**src/rtl/spi_shift_engine.sv**
```systemverilog
// SPI shift engine: pops TX FIFO words, shifts them MSB-first on mosi,
// samples miso and pushes the received words into the RX FIFO.
module spi_shift_engine #(
  parameter int M   = 32,
  parameter int NCS = 4
) (
  input  logic           clk,
  input  logic           reset,
  input  logic           enable,
  input  logic [4:0]     word_len,
  input  logic           cpol,
  input  logic           cpha,
  input  logic           cs_auto,
  input  logic [1:0]     cs_sel,
  input  logic [NCS-1:0] cs_manual_n,
  input  logic           half_tick,
  input  logic           tx_empty,
  input  logic [M-1:0]   tx_data,
  output logic           tx_pop,
  input  logic           rx_full,
  output logic [M-1:0]   rx_data,
  output logic           rx_push,
  output logic           rx_ovf,
  output logic           sclk,
  output logic           mosi,
  input  logic           miso,
  output logic [NCS-1:0] cs_n,
  output logic           busy
);

  typedef enum logic [1:0] {
    IDLE,
    SETUP,
    SHIFT,
    HOLD
  } state_t;

  state_t         state_q, state_d;
  logic [4:0]     cnt_q, cnt_d;
  logic           pha_q, pha_d;
  logic           lead_q, lead_d;
  logic [M-1:0]   tx_sh_q, tx_sh_d;
  logic [M-1:0]   rx_sh_q, rx_sh_d;
  logic [M-1:0]   rx_data_d;
  logic           tx_pop_d, rx_push_d, rx_ovf_d;
  logic           sclk_d, mosi_d, busy_d;
  logic [NCS-1:0] cs_n_d;
  logic           load;

  always_comb begin
    state_d   = state_q;
    cnt_d     = cnt_q;
    pha_d     = pha_q;
    lead_d    = lead_q;
    tx_sh_d   = tx_sh_q;
    rx_sh_d   = rx_sh_q;
    rx_data_d = rx_data;
    sclk_d    = sclk;
    mosi_d    = mosi;
    tx_pop_d  = 1'b0;
    rx_push_d = 1'b0;
    rx_ovf_d  = 1'b0;
    load      = 1'b0;

    unique case (state_q)
      IDLE: begin
        sclk_d = cpol;
        load   = enable && !tx_empty;
      end
      SETUP: begin
        if (half_tick) begin
          state_d = SHIFT;
          lead_d  = 1'b1;
        end
      end
      SHIFT: begin
        if (half_tick) begin
          sclk_d = ~sclk;
          lead_d = ~lead_q;
          if (lead_q) begin
            if (!pha_q) rx_sh_d = {rx_sh_q[M-2:0], miso};
            else        mosi_d  = tx_sh_q[cnt_q];
          end else begin
            if (pha_q) rx_sh_d = {rx_sh_q[M-2:0], miso};
            if (cnt_q != 5'd0) begin
              cnt_d = cnt_q - 5'd1;
              if (!pha_q) mosi_d = tx_sh_q[cnt_q-5'd1];
            end else begin
              state_d = HOLD;
              if (rx_full) begin
                rx_ovf_d = 1'b1;
              end else begin
                rx_push_d = 1'b1;
                rx_data_d = rx_sh_d;
              end
            end
          end
        end
      end
      HOLD: begin
        if (half_tick) begin
          if (enable && !tx_empty) load = 1'b1;
          else                     state_d = IDLE;
        end
      end
      default: state_d = IDLE;
    endcase

    // Word reload, shared by IDLE start and back-to-back HOLD
    if (load) begin
      tx_pop_d = 1'b1;
      tx_sh_d  = tx_data;
      mosi_d   = tx_data[word_len];
      cnt_d    = word_len;
      pha_d    = cpha;
      rx_sh_d  = '0;
      state_d  = SETUP;
    end

    if (!enable) begin
      state_d   = IDLE;
      sclk_d    = cpol;
      rx_push_d = 1'b0;
      rx_ovf_d  = 1'b0;
      rx_data_d = rx_data;
    end

    busy_d = (state_d != IDLE);
    if (!cs_auto)
      cs_n_d = cs_manual_n;
    else if (state_d == IDLE)
      cs_n_d = '1;
    else
      cs_n_d = ~(NCS'(1) << cs_sel);
  end

  always_ff @(posedge clk or negedge reset) begin
    if (!reset) begin
      state_q <= IDLE;
      cnt_q   <= '0;
      pha_q   <= 1'b0;
      lead_q  <= 1'b0;
      tx_sh_q <= '0;
      rx_sh_q <= '0;
      rx_data <= '0;
      tx_pop  <= 1'b0;
      rx_push <= 1'b0;
      rx_ovf  <= 1'b0;
      sclk    <= 1'b0;
      mosi    <= 1'b0;
      cs_n    <= '1;
      busy    <= 1'b0;
    end else begin
      state_q <= state_d;
      cnt_q   <= cnt_d;
      pha_q   <= pha_d;
      lead_q  <= lead_d;
      tx_sh_q <= tx_sh_d;
      rx_sh_q <= rx_sh_d;
      rx_data <= rx_data_d;
      tx_pop  <= tx_pop_d;
      rx_push <= rx_push_d;
      rx_ovf  <= rx_ovf_d;
      sclk    <= sclk_d;
      mosi    <= mosi_d;
      cs_n    <= cs_n_d;
      busy    <= busy_d;
    end
  end

endmodule

```
**config.mk**
```make
export PLATFORM = asap7
export DESIGN_NAME = spi_shift_engine
export DESIGN_NICKNAME = d
export VERILOG_FILES = /design/src/rtl/spi_shift_engine.sv
export SDC_FILE = /design/constraint.sdc
export NUM_CORES = 1
export LEC_CHECK = 0
export BUFFER_PORTS_ARGS = -buffer_cell BUFx4_ASAP7_75t_R
export CAP_MARGIN = 20
export CORE_MARGIN = 1
export CORE_UTILIZATION = 35
export CORNER = BC
export DETAILED_ROUTE_END_ITERATION = 16
export HOLD_SLACK_MARGIN = 3.0
export SYNTH_ARGS = -nofsm -noshare
export SYNTH_HDL_FRONTEND = slang
export SYNTH_SLANG_ARGS = --single-unit
```
**constraint.sdc**
```tcl
# times in ps, capacitances in fF
create_clock -name clk -period 230 [get_ports clk]
set_input_delay 23 -clock clk [delete_from_list [all_inputs] [get_ports clk]]
set_output_delay 23 -clock clk [all_outputs]
set_load 3 [all_outputs]
```
==> impl_metrics.tcl <==
set metrics [dict create \
    run_status "complete, but fails checks" \
    violations "negative setup slack" \
    cp_data_required_time_ps 280 \
    nets 1141 \
    drtPass1Iterations 4 \
    synth_async_sr_flop_share 1.00 \
    r2r_cells 6 \
    dr_wl_m3_um 1080 \
    m2Wirelength_um 940 \
    gp_congestion 0.571 \
    hold_viol_final 0 \
    cap_viol_max_count 0 \
    synth_most_common_cell "INVx1" \
    start_util 0.353 \
    cp_slowest_cell "DFFASRHQNx1" \
    synth_common_cells "INVx1 (119), DFFASRHQNx1 (115), NAND2x1 (100)" \
    hold_depth 4 \
    period_share 1.02 \
    cts_tree "built" \
    netlist_instances 757 \
    cp.arrival_ps 284 \
    end_kind "flip-flop" \
    cts.clk_slew.worst_paths_ps 12 \
    io_buffers 94 \
    cp_max_fo 53 \
    crit_family "compound AO/OA/AOI/OAI gates" \
    synth_top_area_cell "DFFASRHQNx1" \
    crit_chain "OR3x1 -> AO21x1 -> BUFx6f -> AOI211x1 -> OA31x2 -> OR3x2" \
    drtIter0Drc 166 \
    grt-ovfl-total 0 \
    seq_area_frac_synth 0.439 \
    worst_hold_path_type "in2reg" \
    yosysTopAreaCellShare 0.439 \
    period_minus_slack_ps 233 \
    grt_max_degree 66 \
    wl_per_cell_um 1.82 \
    vias_per_cell 6.36 \
    die_h_um 18.8 \
    diodes 0 \
    fin_area_um2 132 \
    ys.flop_type "DFFASRHQNx1" \
    vias 7791 \
    synth-seq-cells 115 \
    cp.depth 6 \
    rows 62 \
    syn-cell-area_um2 99.2 \
    drc_errors 0 \
    slowest_delay_ps 59 \
    slew_headroom 0.379 \
    powerDensity_nw_per_um2 20100 \
    cts_root_buf "BUFx4" \
    syn_to_final_growth_pct 32.6 \
    setup_viol 1 \
    startpoint_type "flip-flop" \
    drive_gt1_frac 0.432 \
    dieWidth_um 18.8 \
    drv_slew 0 \
    worstSkewPairLatency_ps 63 \
    ir_drop_mv 7.63 \
    first_global_vias 7119 \
    cp_num_buf_inv 1 \
    clockBufferDepth 2 \
    synth_area_per_cell_um2 0.131 \
    hold_ws_ps 5.86 \
    grt_pass1_wl_um 3610 \
    synthTopCellsByArea "DFFASRHQNx1 (44%), NAND2x1 (8.8%), AO21x1 (7.9%)" \
    numCtsBuffers 17 \
    grt_setup_unrepaired "no" \
    hpwl_um 1510 \
    timing.fmax_ghz 4.28 \
    setup_ws_ps -3.49 \
    wirelength_um 2230 \
    grtUsageTotal 0.0780 \
    worst_slew_pin_slew_ps 199 \
    post_dp_cell_area_um2 116 \
    htreeDepth 4 \
    netlist-cell-type-count 36 \
    core_area_um2 281 \
    criticalPathCategory "reg2reg" \
    dr_wl_m4_um 151 \
    finalClockSkew_ps 4.64 \
    ys_warn_count 1 \
    leakage_uw 0.0735 \
    tns_ps -3.49 \
    io_pins 95 \
    drtAntennaViolNets 0 \
    cts.sinks 115 \
    nFillCells 1471 \
    die_area_um2 355 \
]
## logic make-up (layout without fill, tap and decap cells)
family | after synthesis | in the layout | share of synthesized area
AOI/OAI and AO/OA | 250 | 250 | 0.264
DFF | 115 | 115 | 0.439
other | 1 | 115 | 0.000441
and+or+nand+nor | 211 | 211 | 0.189
xor gates and xnor gates | 5 | 5 | 0.00808
buffers and inverters | 175 | 405 | 0.0986
## flip-flops by register name, indices dropped and copies added (netlist names)
register,cells
busy,1
cnt_q,5
cs_n,4
lead_q,1
mosi,1
pha_q,1
rx_data,32
rx_ovf,1
rx_push,1
rx_sh_q,32
sclk,1
state_q,2
tx_pop,1
tx_sh_q,32
## routing by layer
layer / share of wire / GRT usage / vias up
M7: 0 / 0 / -
M6: 0 / 0 / 0
M1: - / - / 3046
M5: 0.024 / 0.0218 / 0
M3: 0.49 / 0.152 / 352
M2: 0.42 / 0.190 / 4329
M4: 0.068 / 0.0191 / 64
## power by group
group / leakage (uW) / internal, uW / switching, uW
clock network: 0.00450 / 501 / 378
logic: 0.0567 / 535 / 442
registers: 0.0123 / 682 / 109
total: 0.0735 / 1720 / 929
## cells in the final DEF, fill, tap and decap left out, drive strengths merged, types with 5 or more instances in the layout
cell	synthesis	layout
BUF	55	273
INV	120	128
DFFASRHQN	115	115
TIEHI	1	115
NAND2	101	101
AO21	90	90
OA21	73	73
OA211	63	63
AND2	33	33
NOR2	28	28
OR3	20	20
AND3	13	13
OR2	5	5
AOI211	5	5
AND4	5	5
## worst min-delay path, cell delays in order
cell and delay [ps]:
BUFx2 11, BUFx4 18, AND2x2 15, AO21x1 13
## cell type report
type	instances	area (um2)	share of cell area
multi-input combinational	466	45.8	0.348
sequential	115	43.6	0.331
timing repair buffer	253	22.4	0.170
inverter	120	5.31	0.0403
tie	115	5.03	0.0382
clock buffer	20	3.85	0.0293
tap	124	3.62	0.0275
clock inverter	12	1.95	0.0149
## per-stage QoR
stage	cells	total power, uW	setup WS (ps)	utilization
global route	1225	2740	0.516	0.468
floorplan	871	1550	15.9	-
global placement	1063	1690	6.70	0.412
CTS	1221	2640	0.534	0.466
detailed placement	1063	1690	4.55	0.412
finish	1225	2650	-3.49	0.468
## worst paths after layout
path | startpoint | endpoint | slack (ps)
worst min-delay path | tx_data[15] | tx_sh_q[15] | 6
worst max register to register | state_q[0] | mosi | -3
min in group asynchronous | reset | rx_data[15] | 15
worst max-delay path | state_q[0] | mosi | -3
worst min register to register | tx_sh_q[6] | tx_sh_q[6] | 50
max in group asynchronous | reset | tx_sh_q[13] | 136
## what timing repair did
action / in CTS / in global routing
hold endpoints to repair: 98 / 1
gates resized for setup: 0 / 7
setup endpoints to repair: 0 / 1
hold buffers: 126 / 1
setup buffers: 0 / 1
Power figures use the tool's default switching activity.
